### src/rtl/cov_matrix_loader.sv
// Streams covariance elements into the shared LDL matrix, mirroring off-diagonals in symmetric mode.
// Element writes appear 1 cycle after accept; in_ready drops on mirror cycles and outside LOAD.
module cov_matrix_loader #(
  parameter int NUM_ROWS        = 169,
  parameter int WIDTH           = 32,
  parameter int SYMMETRIC_INPUT = 1,
  parameter int ROW_ADDR_WIDTH  = (NUM_ROWS > 1) ? $clog2(NUM_ROWS) : 1
) (
  input  logic                      clk,
  input  logic                      rst,
  input  logic                      load_start,
  input  logic [WIDTH-1:0]          in_data,
  input  logic                      in_valid,
  output logic                      in_ready,
  output logic                      initializing,
  output logic [ROW_ADDR_WIDTH-1:0] write_row_addr,
  output logic [ROW_ADDR_WIDTH-1:0] write_col_addr,
  output logic [WIDTH-1:0]          write_data,
  output logic                      write_ready,
  output logic                      start,
  input  logic                      finished,
  output logic                      busy,
  output logic                      done
);

  localparam logic [2:0] S_IDLE   = 3'd0;
  localparam logic [2:0] S_LOAD   = 3'd1;
  localparam logic [2:0] S_MIRROR = 3'd2;
  localparam logic [2:0] S_FLUSH  = 3'd3;
  localparam logic [2:0] S_KICK   = 3'd4;
  localparam logic [2:0] S_RUN    = 3'd5;
  localparam logic [2:0] S_DONE   = 3'd6;

  localparam bit SYM = (SYMMETRIC_INPUT != 0);
  localparam logic [ROW_ADDR_WIDTH-1:0] LAST_IDX = ROW_ADDR_WIDTH'(NUM_ROWS - 1);

  logic [2:0]                state_q, state_d;
  logic [ROW_ADDR_WIDTH-1:0] i_q, i_d;
  logic [ROW_ADDR_WIDTH-1:0] j_q, j_d;
  logic                      init_q, init_d;
  logic [ROW_ADDR_WIDTH-1:0] wr_row_q, wr_row_d;
  logic [ROW_ADDR_WIDTH-1:0] wr_col_q, wr_col_d;
  logic [WIDTH-1:0]          wr_data_q, wr_data_d;
  logic                      wr_vld_q, wr_vld_d;
  logic                      accept;
  logic                      last_elem;

  assign accept    = in_valid && (state_q == S_LOAD);
  assign last_elem = (i_q == LAST_IDX) && (j_q == LAST_IDX);

  always_comb begin
    state_d   = state_q;
    i_d       = i_q;
    j_d       = j_q;
    wr_row_d  = wr_row_q;
    wr_col_d  = wr_col_q;
    wr_data_d = wr_data_q;
    wr_vld_d  = 1'b0;
    case (state_q)
      S_IDLE: begin
        if (load_start) begin
          state_d = S_LOAD;
          i_d     = '0;
          j_d     = '0;
        end
      end
      S_LOAD: begin
        if (accept) begin
          wr_row_d  = i_q;
          wr_col_d  = j_q;
          wr_data_d = in_data;
          wr_vld_d  = 1'b1;
          if (last_elem) begin
            // Counters hold at (N-1,N-1) so they never wrap past the matrix.
            state_d = S_FLUSH;
          end else begin
            if (j_q == LAST_IDX) begin
              i_d = i_q + 1'b1;
              j_d = SYM ? i_q + 1'b1 : '0;
            end else begin
              j_d = j_q + 1'b1;
            end
            state_d = (SYM && (i_q != j_q)) ? S_MIRROR : S_LOAD;
          end
        end
      end
      S_MIRROR: begin
        // The last element is always diagonal, so a mirror never ends the load.
        wr_row_d = wr_col_q;
        wr_col_d = wr_row_q;
        wr_vld_d = 1'b1;
        state_d  = S_LOAD;
      end
      S_FLUSH: state_d = S_KICK;
      S_KICK:  state_d = S_RUN;
      S_RUN: begin
        if (finished) state_d = S_DONE;
      end
      S_DONE:  state_d = S_IDLE;
      default: state_d = S_IDLE;
    endcase
  end

  always_comb begin
    init_d = (state_d == S_LOAD) || (state_d == S_MIRROR) || (state_d == S_FLUSH);
  end

  always_ff @(posedge clk) begin
    if (rst) begin
      state_q   <= S_IDLE;
      i_q       <= '0;
      j_q       <= '0;
      init_q    <= 1'b0;
      wr_row_q  <= '0;
      wr_col_q  <= '0;
      wr_data_q <= '0;
      wr_vld_q  <= 1'b0;
    end else begin
      state_q   <= state_d;
      i_q       <= i_d;
      j_q       <= j_d;
      init_q    <= init_d;
      wr_row_q  <= wr_row_d;
      wr_col_q  <= wr_col_d;
      wr_data_q <= wr_data_d;
      wr_vld_q  <= wr_vld_d;
    end
  end

  assign in_ready       = (state_q == S_LOAD);
  assign initializing   = init_q;
  assign write_row_addr = wr_row_q;
  assign write_col_addr = wr_col_q;
  assign write_data     = wr_data_q;
  assign write_ready    = wr_vld_q;
  assign start          = (state_q == S_KICK);
  assign busy           = (state_q != S_IDLE);
  assign done           = (state_q == S_DONE);

endmodule

### config.mk
export PLATFORM = asap7
export DESIGN_NAME = cov_matrix_loader
export DESIGN_NICKNAME = d
export VERILOG_FILES = /design/src/rtl/cov_matrix_loader.sv
export SDC_FILE = /design/constraint.sdc
export NUM_CORES = 1
export LEC_CHECK = 0
export BUFFER_PORTS_ARGS = -buffer_cell BUFx2_ASAP7_75t_R
export CAP_MARGIN = 20
export CORE_AREA = 1.5 1.5 16.4 16.6
export CORNER = TC
export DETAILED_ROUTE_END_ITERATION = 10
export DIE_AREA = 0 0 17.9 18.1
export PLACE_DENSITY = 0.46
export SKIP_CTS_REPAIR_TIMING = 1
export SYNTH_ARGS = -nofsm -noshare
export SYNTH_HDL_FRONTEND = slang
export SYNTH_SLANG_ARGS = --single-unit
### constraint.sdc
# times in ps, capacitances in fF
create_clock -name clk -period 360 [get_ports clk]
set_input_delay 90 -clock clk [delete_from_list [all_inputs] [get_ports clk]]
set_output_delay 90 -clock clk [all_outputs]
set_load 2 [all_outputs]
; After elaboration in Yosys (flattened, before gate mapping)
; Cells that the tools add are included.
[op_classes]
n_addsub = 2
eq_ne = 16
mux = 21
n_reduce_logical = 12
[ops]
columns = operator, count
row1 = $mux 8, 9
row2 = $pmux 8 s2, 4
row3 = $pmux 3 s6, 1
row4 = $add 8x1->8 const B, 2
row5 = $eq 8x8->1 const B, 2
row6 = $eq 3x2->1 const B, 4
row7 = $eq 3x3->1 const B, 3
row8 = $mux 3, 3
row9 = $ne 8x8->1, 1
row10 = $eq 3x1->1 const B, 2
row11 = $reduce_and 5->1, 1
row12 = $mux 2, 2
row13 = $ne 2x1->1 const B, 2
row14 = $ne 2x2->1 const B, 2
row15 = $reduce_and 2->1, 2
row16 = $reduce_and 4->1, 1
row17 = $reduce_bool 2->1, 2
row18 = $logic_not 3->1, 1
row19 = $reduce_bool 3->1, 1
row20 = $logic_and 1x1->1, 2
row21 = $logic_or 1x1->1, 2
row22 = $pmux 1 s2, 1
row23 = $mux 1, 1
[word_totals]
regBits = 69
inputBits = 37
out_inout_bits = 54
elab_cells = 59

; Depth between registers and ports, before layout
; Gate-level depths: netlist of run 1.
[depth]
ltp_word = 8
mapped_depth = 8

; Worst setup path after synthesis of run 1
; No wires, ideal clock.
[synth_timing]
path_kind = register -> register
from = register i_q[2]
to = register i_q[0]
arrival_ps = 280.9
t_required_ps = 339.7
path_slack_ps = 58.8
path_stages_with_launch = 8
path_buffers = 1
period_less_slack_ps = 301.2
path_cell_list = DFFHQNx1 -> INVx1 -> OR4x1 -> OR5x1 -> BUFx6f -> OAI21x1 -> AO21x1 -> AO22x1
[synth_via]
elab_chain_len = 4
[synth_rtl]
columns = item, line_no
row1 = from (decl), 38  ; logic [ROW_ADDR_WIDTH-1:0] i_q, i_d;
row2 = from (signal assigned), 120  ; i_q <= i_d;
row3 = $eq 8x8->1, 49  ; assign last_elem = (i_q == LAST_IDX) && (j_q == LAST_IDX);
row4 = $logic_and 1x1->1, 49
row5 = $ne 2x2->1 (no line), n/a
row6 = $reduce_and 5->1 (no line), n/a
; Every way passes these cells.
; A chain may end at the register's enable or synchronous reset.

; Worst setup path in the final report of run 1
[layout_timing]
from = register i_q[2]
to = register j_q[1]
[layout_via]
elab_chain_len = 4
[layout_rtl]
columns = item, line_no
row1 = $eq 8x8->1, 49
row2 = $logic_and 1x1->1, 49
row3 = $ne 2x2->1 (no line), n/a
row4 = $reduce_and 4->1 (no line), n/a
row5 = to (signal assigned), 121  ; j_q <= j_d;
row6 = to (decl), 39  ; logic [ROW_ADDR_WIDTH-1:0] j_q, j_d;
; Every way passes these cells.

==> flow_metrics.tcl, run 1 <==
set metrics [dict create \
    cp_max_fo 6 \
    cts_tree "built" \
    ir_worst_vdd_mv 1.83 \
    cts_root_buffer "BUFx4" \
    final_cells 657 \
    grt_max_degree 52 \
    cts_buffer_depth 2 \
    vias 4109 \
    fmax_mhz 3110 \
    finalCritPeriodShare 0.893 \
    placementRows 55 \
    utilization 0.295 \
    area_growth_pct 19.9 \
    synth_area_um2 54.2 \
    ys_seq_area_frac 0.371 \
    drtAntennaViolNets 0 \
    drive_gt1_frac 0.501 \
    wl_m4_um 98 \
    synth_nets 490 \
    startpoint_type "flip-flop" \
    powerDensity_nw_per_um2 8230 \
    yosysWarnings 1 \
    grt_setup_unrepaired "no" \
    holdWs_ps 55.2 \
    die_w_um 17.9 \
    cts_inserted_buffers 9 \
    cts_num_sinks 69 \
    dp_hpwl_mm 1.00 \
    wirelength_mm 1.34 \
    layout_setup_ws_ps 38.5 \
    clock_latency_ps 64 \
    power_mw 0.535 \
    clk_pin_slew_ps 23 \
    pin_count 91 \
    grt_overflow 0 \
    ys_ff_latch 69 \
    port_buffers 90 \
    antenna_cells 0 \
    syn_area_per_cell_um2 0.120 \
    dp.cells 641 \
    start_util 0.246 \
    synthArstFlopShare 0 \
    crit_type "reg2reg" \
    design.core.area_um2 221 \
    hp-class "in2reg" \
    die_h_um 18.1 \
    final-hold-violation-count 0 \
    drv_slew 0 \
    setup_viol 0 \
    globalRouteTotalUtil 0.0507 \
    worst_pin_slew_ps 85.5 \
    fin_crit_ps 322 \
    synthDistinctLibCells 28 \
    gp_congestion 0.546 \
    drtPass1Iterations 4 \
    drc_errors 0 \
    layout_common_cells "BUFx2, INVx1, DFFHQNx1" \
    cap_violations 0 \
    critPathArrivalTime_ps 374 \
    wl_m3_um 604 \
    drt-vias-per-instance 6.25 \
    cts_htree_levels 3 \
    fin_worst_skew_ps 4.07 \
    die_area_um2 324 \
    synthCells 453 \
    endpoint_kind "flip-flop" \
    relSlewSlack 0.733 \
    fin_nets 579 \
    grt_pass1_wl_mm 2.07 \
    crit_required_ps 412 \
    place_area_um2 63.4 \
    synth_ff_type "DFFHQNx1" \
    drt_iter0_markers 68 \
    fin_setup_tns_ps 0 \
    final_cell_area_um2 65.0 \
    routedWlPerCell_um 2.04 \
    mostFrequentLayoutCell "BUFx2" \
    wl_m2_um 590 \
    pre_cts_slack_ps 38.3 \
    grt_pass1_vias 3897 \
    status "complete, no violations" \
    p_leak_nw 64.1 \
]
==> cells in the mapped netlist (3+ instances only) <==
library cell / instances / share of area
OA21x2: 25 / 0.047
AND4x1: 9 / 0.017
OR2x2: 33 / 0.053
OR3x1: 11 / 0.018
AO32x1: 5 / 0.011
BUFx2: 33 / 0.044
AND3x1: 13 / 0.021
BUFx6f: 3 / 0.0081
AO21x1: 28 / 0.045
OA211x2: 42 / 0.090
NOR2x1: 28 / 0.045
DFFHQNx1: 69 / 0.37
INVx1: 72 / 0.058
AO22x1: 3 / 0.0073
XOR2x2: 3 / 0.0089
NAND2x1: 23 / 0.037
OAI21x1: 4 / 0.0086
XNOR2x2: 10 / 0.030
AND2x2: 26 / 0.042
==> path summary, 6_finish.rpt <==
path                                startpoint             end  slack, ps  cells after the start
worst max-delay path                    i_q[2]          j_q[1]         38                      7
worst max register to register          i_q[2]          j_q[1]         38                      7
worst min register to register  write_data[24]  write_data[24]         75                      2
worst min-delay path                in_data[6]   write_data[6]         55                      2
==> power by group <==
group / internal (mW) / switching, mW
logic: 0.0662 / 0.0610
registers: 0.249 / 0.00545
clock network: 0.0702 / 0.0826
total: 0.385 / 0.149
==> routing by layer <==
metal	GRT usage	vias to the layer above	share of wire
M7	0	-	0
M6	0	0	0
M5	0.0180	0	0.034
M4	0.0157	56	0.073
M3	0.0964	199	0.45
M2	0.117	2194	0.44
M1	-	1660	-
==> logic make-up after synthesis <==
family / count (synthesis) / synth area share
simple gates: 149 / 0.247
compound gates: 113 / 0.231
buf+inv: 109 / 0.112
flops: 69 / 0.371
xor+xnor: 13 / 0.0385
==> critical path: stages, from the launching register on <==
cell	delay [ps]
DFFHQNx1	68
INVx1	20
OR4x1	38
OR5x1	69
OAI21x1	28
BUFx3	30
AND3x1	28
OA31x2	26
==> final cells by class <==
| cell class | instances | area (um^2) |
|---|---|---|
| multi-input combinational | 275 | 28.0 |
| timing repair buffer | 115 | 8.92 |
| sequential | 69 | 20.1 |
| tap | 110 | 3.21 |
| fill | 1049 | 156 |
| inverter | 72 | 3.15 |
| clock buffer | 13 | 1.39 |
| clock inverter | 3 | 0.219 |
==> state kept, by name, summed over array words and instances (netlist names) <==
signal and count:
i_q 8, initializing 1, j_q 8, state_q 3
write_col_addr 8, write_data 32, write_ready 1, write_row_addr 8
(Power assumes the default switching activity.)
==> inputs of run 2 (changes only) <==
--- a/config.mk
+++ b/config.mk
@@ -5,12 +5,14 @@
 export SDC_FILE = /design/constraint.sdc
 export NUM_CORES = 1
 export LEC_CHECK = 0
+export ABC_AREA = 1
 export BUFFER_PORTS_ARGS = -buffer_cell BUFx2_ASAP7_75t_R
 export CAP_MARGIN = 20
-export CORE_AREA = 1.5 1.5 16.4 16.6
+export CORE_AREA = 1.5 1.5 16.2 16.4
 export CORNER = TC
 export DETAILED_ROUTE_END_ITERATION = 10
-export DIE_AREA = 0 0 17.9 18.1
+export DIE_AREA = 0 0 17.7 17.9
+export MAX_ROUTING_LAYER = M5
 export PLACE_DENSITY = 0.46
 export SKIP_CTS_REPAIR_TIMING = 1
 export SYNTH_ARGS = -nofsm -noshare
==> run 2 against run 1 <==
Via count decreased by 6.1%; clock power grew 40%; combinational power shrank 35%; register-to-register slack gained 5 ps; wire length shrank 3.9%; largest power group unchanged.
==> flow_metrics.tcl, run 2 <==
set metrics [dict create \
    status "complete, no violations" \
    grt_max_degree 35 \
    path_cells "INVx1 -> NOR2x2 -> BUFx3 -> BUFx2" \
    cap_violations 0 \
    synth_area_leader_cell "DFFHQNx1" \
    synthArstFlopShare 0 \
    wl_m4_um 70 \
    relSlewSlack 0.608 \
    yosys-top-cells-area "DFFHQNx1, OA21x2, INVx1" \
    crit_buf_inv 3 \
    worstSetupStartpoint "state_q[1]" \
    drtAntennaViolNets 0 \
    mostFrequentLayoutCell "BUFx2" \
    synth_area_um2 53.1 \
    endpoint_kind "output pin" \
    clock_latency_ps 64 \
    fin_setup_tns_ps 0 \
    ir_worst_vdd_mv 2.45 \
    gp_congestion 0.603 \
    cts_num_sinks 69 \
    drt_iter0_markers 34 \
    clk_pin_slew_ps 22 \
    slowest_delay_ps 65 \
    synth_nets 469 \
    die_h_um 17.9 \
    grt_setup_unrepaired "no" \
    die_area_um2 317 \
    rr_startpoint "i_q[4]" \
    syn_area_per_cell_um2 0.123 \
    wl_m2_um 572 \
    drc_errors 0 \
    power_mw 0.540 \
    grt_pass1_wl_mm 1.99 \
    cts_tree "built" \
    fin_nets 561 \
    powerDensity_nw_per_um2 8330 \
    ys_seq_area_frac 0.379 \
    synth_top_area_frac 0.379 \
    fin_worst_skew_ps 3.28 \
    wl_m3_um 579 \
    final-hold-violation-count 0 \
    critical_path.top_delay_family "buffers and inverters" \
    drt-vias-per-instance 6.06 \
    placementRows 54 \
    pin_count 91 \
    fmax_mhz 2920 \
    area_growth_pct 22.0 \
    startpoint_type "flip-flop" \
    synth_ff_type "DFFHQNx1" \
    cp_max_fo 14 \
    worst_pin_slew_ps 125 \
    antenna_cells 0 \
    cts_root_buffer "BUFx4" \
    vias 3859 \
    layout_common_cells "BUFx2, OA21x2, INVx1" \
    drv_slew 0 \
    cts_buffer_depth 2 \
    ys_ff_latch 69 \
    start_util 0.248 \
    crit_type "reg2out" \
    port_buffers 90 \
    cts_inserted_buffers 9 \
    crit_required_ps 270 \
    nFillCells 1009 \
    routed.top_layer "M5" \
    design.core.area_um2 214 \
    grt_pass1_vias 3685 \
    largest_reg_flops 32 \
    finalCritPeriodShare 0.951 \
    cpMaxStageDelayCell "DFFHQNx1" \
    multi_input_area_um2 27.9 \
    synthTopCellsByCount "OA21x2, INVx1, DFFHQNx1" \
    synthDistinctLibCells 26 \
    grt_overflow 0 \
    setup_viol 0 \
    die_w_um 17.7 \
    drtPass1Iterations 4 \
    fin_crit_ps 342 \
    regArea_um2 20.1 \
    routedWlPerCell_um 2.02 \
    wirelength_mm 1.29 \
    cts_htree_levels 3 \
    critPathArrivalTime_ps 252 \
    hp-class "in2reg" \
    synthCells 432 \
    p_leak_nw 62.0 \
    yosysWarnings 1 \
    globalRouteTotalUtil 0.0650 \
    yosysMostFrequentCell "OA21x2" \
    hp-start "finished" \
    dp_hpwl_um 980 \
    drive_gt1_frac 0.456 \
]
[run 2: cell types whose count changed after synthesis, moves of 10 or more]
cell / before / now
XNOR2x2: 10 / 0
BUFx2: 33 / 20
OA21x2: 25 / 83
NAND2x1: 23 / 36
XOR2x2: 3 / 13
AO21x1: 28 / 7
AOI21x1: 1 / 18
OA211x2: 42 / 0
OR3x1: 11 / 1
OR2x2: 33 / 0
[run 2: through the flow]
step	setup slack (ps)	instances	utilization	hold slack, ps	cell area, um^2
floorplan	60.4	432	-	74.4	53.1
global placement	44.7	618	0.290	67.2	62.1
detailed placement	41.4	618	0.290	67.3	62.1
CTS	5.08	634	0.301	52.4	64.5
global route	5.61	637	0.303	52.8	64.8
finish	17.6	637	0.303	54.6	64.8
[run 2: power breakdown]
| group | internal, mW | switching [mW] |
|---|---|---|
| logic | 0.0374 | 0.0450 |
| clock network | 0.131 | 0.0834 |
| registers | 0.240 | 0.00312 |
| total | 0.408 | 0.131 |
[run 2: layer usage]
layer	GRT usage	vias to the layer above
M1	-	1580
M2	0.113	2071
M3	0.0934	158
M4	0.0161	50
M5	0.0225	0
M6	-	0
M7	-	-
[run 2: layout make-up]
class | count | area share
clock buffers | 16 | 0.0373
inverters | 75 | 0.0517
well taps | 108 | 0.0486
repair buffers | 103 | 0.121
flip-flops and latches | 69 | 0.310
multi-input cells | 266 | 0.431
[run 2: worst reg2reg max path, stage by stage (launching register included)]
cell	delay, ps
DFFHQNx1	74
INVx1	31
NOR2x1	18
NAND2x1	16
NOR2x1	19
AOI21x1	25
BUFx3	38
AND2x2	47
AOI21x1	20
AOI21x1	14
[run 2: logic make-up after synthesis]
kind of cell	synth area share
xor gates and xnor gates	0.0393
buffers and inverters	0.0947
and+or+nand+nor	0.220
DFF	0.379
AOI/OAI and AO/OA	0.267
[run 2: final timing paths]
path / endpoint / cells after the start / slack, ps
max: in_ready / 4 / 18
max reg2reg: j_q[7] / 9 / 44
min: state_q[1] / 3 / 55
min reg2reg: write_data[13] / 2 / 67
==> inputs of run 3 (changes only) <==
--- a/config.mk
+++ b/config.mk
@@ -5,13 +5,13 @@
 export SDC_FILE = /design/constraint.sdc
 export NUM_CORES = 1
 export LEC_CHECK = 0
-export ABC_AREA = 1
+export ABC_AREA = 0
 export BUFFER_PORTS_ARGS = -buffer_cell BUFx2_ASAP7_75t_R
 export CAP_MARGIN = 20
-export CORE_AREA = 1.5 1.5 16.2 16.4
+export CORE_AREA = 1.5 1.5 16.4 16.6
 export CORNER = TC
 export DETAILED_ROUTE_END_ITERATION = 10
-export DIE_AREA = 0 0 17.7 17.9
+export DIE_AREA = 0 0 17.9 18.1
 export MAX_ROUTING_LAYER = M5
 export PLACE_DENSITY = 0.46
 export SKIP_CTS_REPAIR_TIMING = 1
==> run 3 against run 2 <==
Wire length increased by 4.0%; sequential power rose by 5%; die area grew 2.3%; critical path type is now reg2reg; register-to-register slack worse by 9.6 ps; critical path depth rose by 3.
==> flow_metrics.tcl, run 3 (same netlist as run 1, synthesis figures left out) <==
set metrics [dict create \
    status "complete, no violations" \
    crit_type "reg2reg" \
    cts_tree "built" \
    fin_nets 578 \
    cap_violations 0 \
    endpoint_kind "flip-flop" \
    globalRouteTotalUtil 0.0655 \
    clock_latency_ps 65 \
    largest_reg_flops 32 \
    drtAntennaViolNets 0 \
    dp_hpwl_um 991 \
    final_cells 656 \
    design.core.area_um2 221 \
    fmax_mhz 3070 \
    p_leak_nw 64.5 \
    antenna_cells 0 \
    pin_count 91 \
    cts_buffer_depth 2 \
    die_w_um 17.9 \
    finalCritPeriodShare 0.906 \
    drtPass1Iterations 4 \
    dp.cells 640 \
    drt_iter0_markers 62 \
    pre_cts_slack_ps 35.2 \
    wirelength_mm 1.34 \
    drive_gt1_frac 0.500 \
    cts_root_buffer "BUFx4" \
    die_h_um 18.1 \
    worstSetupStartpoint "i_q[2]" \
    fin_worst_skew_ps 3.80 \
    grt_setup_unrepaired "no" \
    layout_common_cells "BUFx2, INVx1, DFFHQNx1" \
    fin_setup_tns_ps 0 \
    vias 4136 \
    drv_slew 0 \
    powerDensity_nw_per_um2 8680 \
    drt-vias-per-instance 6.30 \
    clk_pin_slew_ps 24 \
    port_buffers 90 \
    relSlewSlack 0.591 \
    cts_num_sinks 69 \
    cts_inserted_buffers 9 \
    area_growth_pct 20.5 \
    setup_viol 0 \
    fin_crit_ps 326 \
    mostFrequentLayoutCell "BUFx2" \
    grt_overflow 0 \
    placementRows 55 \
    cts_htree_levels 3 \
    grt_pass1_vias 3968 \
    start_util 0.246 \
    drc_errors 0 \
    holdWs_ps 54.8 \
    rr_startpoint "i_q[2]" \
    routedWlPerCell_um 2.04 \
    final-hold-violation-count 0 \
    reg2reg_slack_ps 34 \
    grt_max_degree 52 \
    gp_congestion 0.586 \
    ir_worst_vdd_mv 2.01 \
    worst_pin_slew_ps 131 \
    startpoint_type "flip-flop" \
    critPathArrivalTime_ps 379 \
    hp-start "in_data[6]" \
    grt_pass1_wl_mm 2.07 \
    hp-class "in2reg" \
    layout_setup_ws_ps 33.9 \
    crit_required_ps 413 \
    die_area_um2 324 \
    cp_max_fo 6 \
]
[run 3: cell type report]
type	instances	area (um^2)
Clock buffer	11	1.56
Clock inverter	5	0.467
Fill cell	1051	155
Inverter	72	3.15
Multi-Input combinational cell	275	28.0
Sequential cell	69	20.1
Tap cell	110	3.21
Timing Repair Buffer	114	8.78
[run 3: report_power, final]
part           leakage [nW]  internal [mW]  total (mW)  switching (mW)
clock network          2.66         0.0917       0.185          0.0928
logic                  46.5         0.0660       0.128          0.0616
registers              15.3          0.249       0.254         0.00551
[run 3: metrics by stage]
step	cell area (um^2)	util	power [mW]
global placement	63.2	0.287	0.393
CTS	65.3	0.296	0.573
global route	65.3	0.296	0.586
floorplan	54.2	-	0.360
detailed placement	63.2	0.287	0.393
finish	65.3	0.296	0.567
[run 3: path summary, 6_finish.rpt]
check / endpoint / cells after the start
max reg2reg: j_q[1] / 7
min: write_data[6] / 2
max: j_q[1] / 7
min reg2reg: write_data[15] / 2
[run 3: routing by layer]
metal | part of all wire | vias to the layer above | GRT usage | routed length, um
M3 | 0.44 | 195 | 0.0941 | 593
M2 | 0.45 | 2218 | 0.116 | 596
M4 | 0.066 | 65 | 0.0149 | 88
M5 | 0.043 | 0 | 0.0211 | 58
M7 | 0 | - | - | 0
M1 | - | 1658 | - | -
M6 | 0 | 0 | - | 0
[run 3: critical path, cell delays in order, from the launching register on]
cell      delay [ps]
DFFHQNx1          70
INVx1             21
OR4x1             38
OR5x1             70
OAI21x1           30
BUFx3             31
AND3x1            29
OA31x2            26
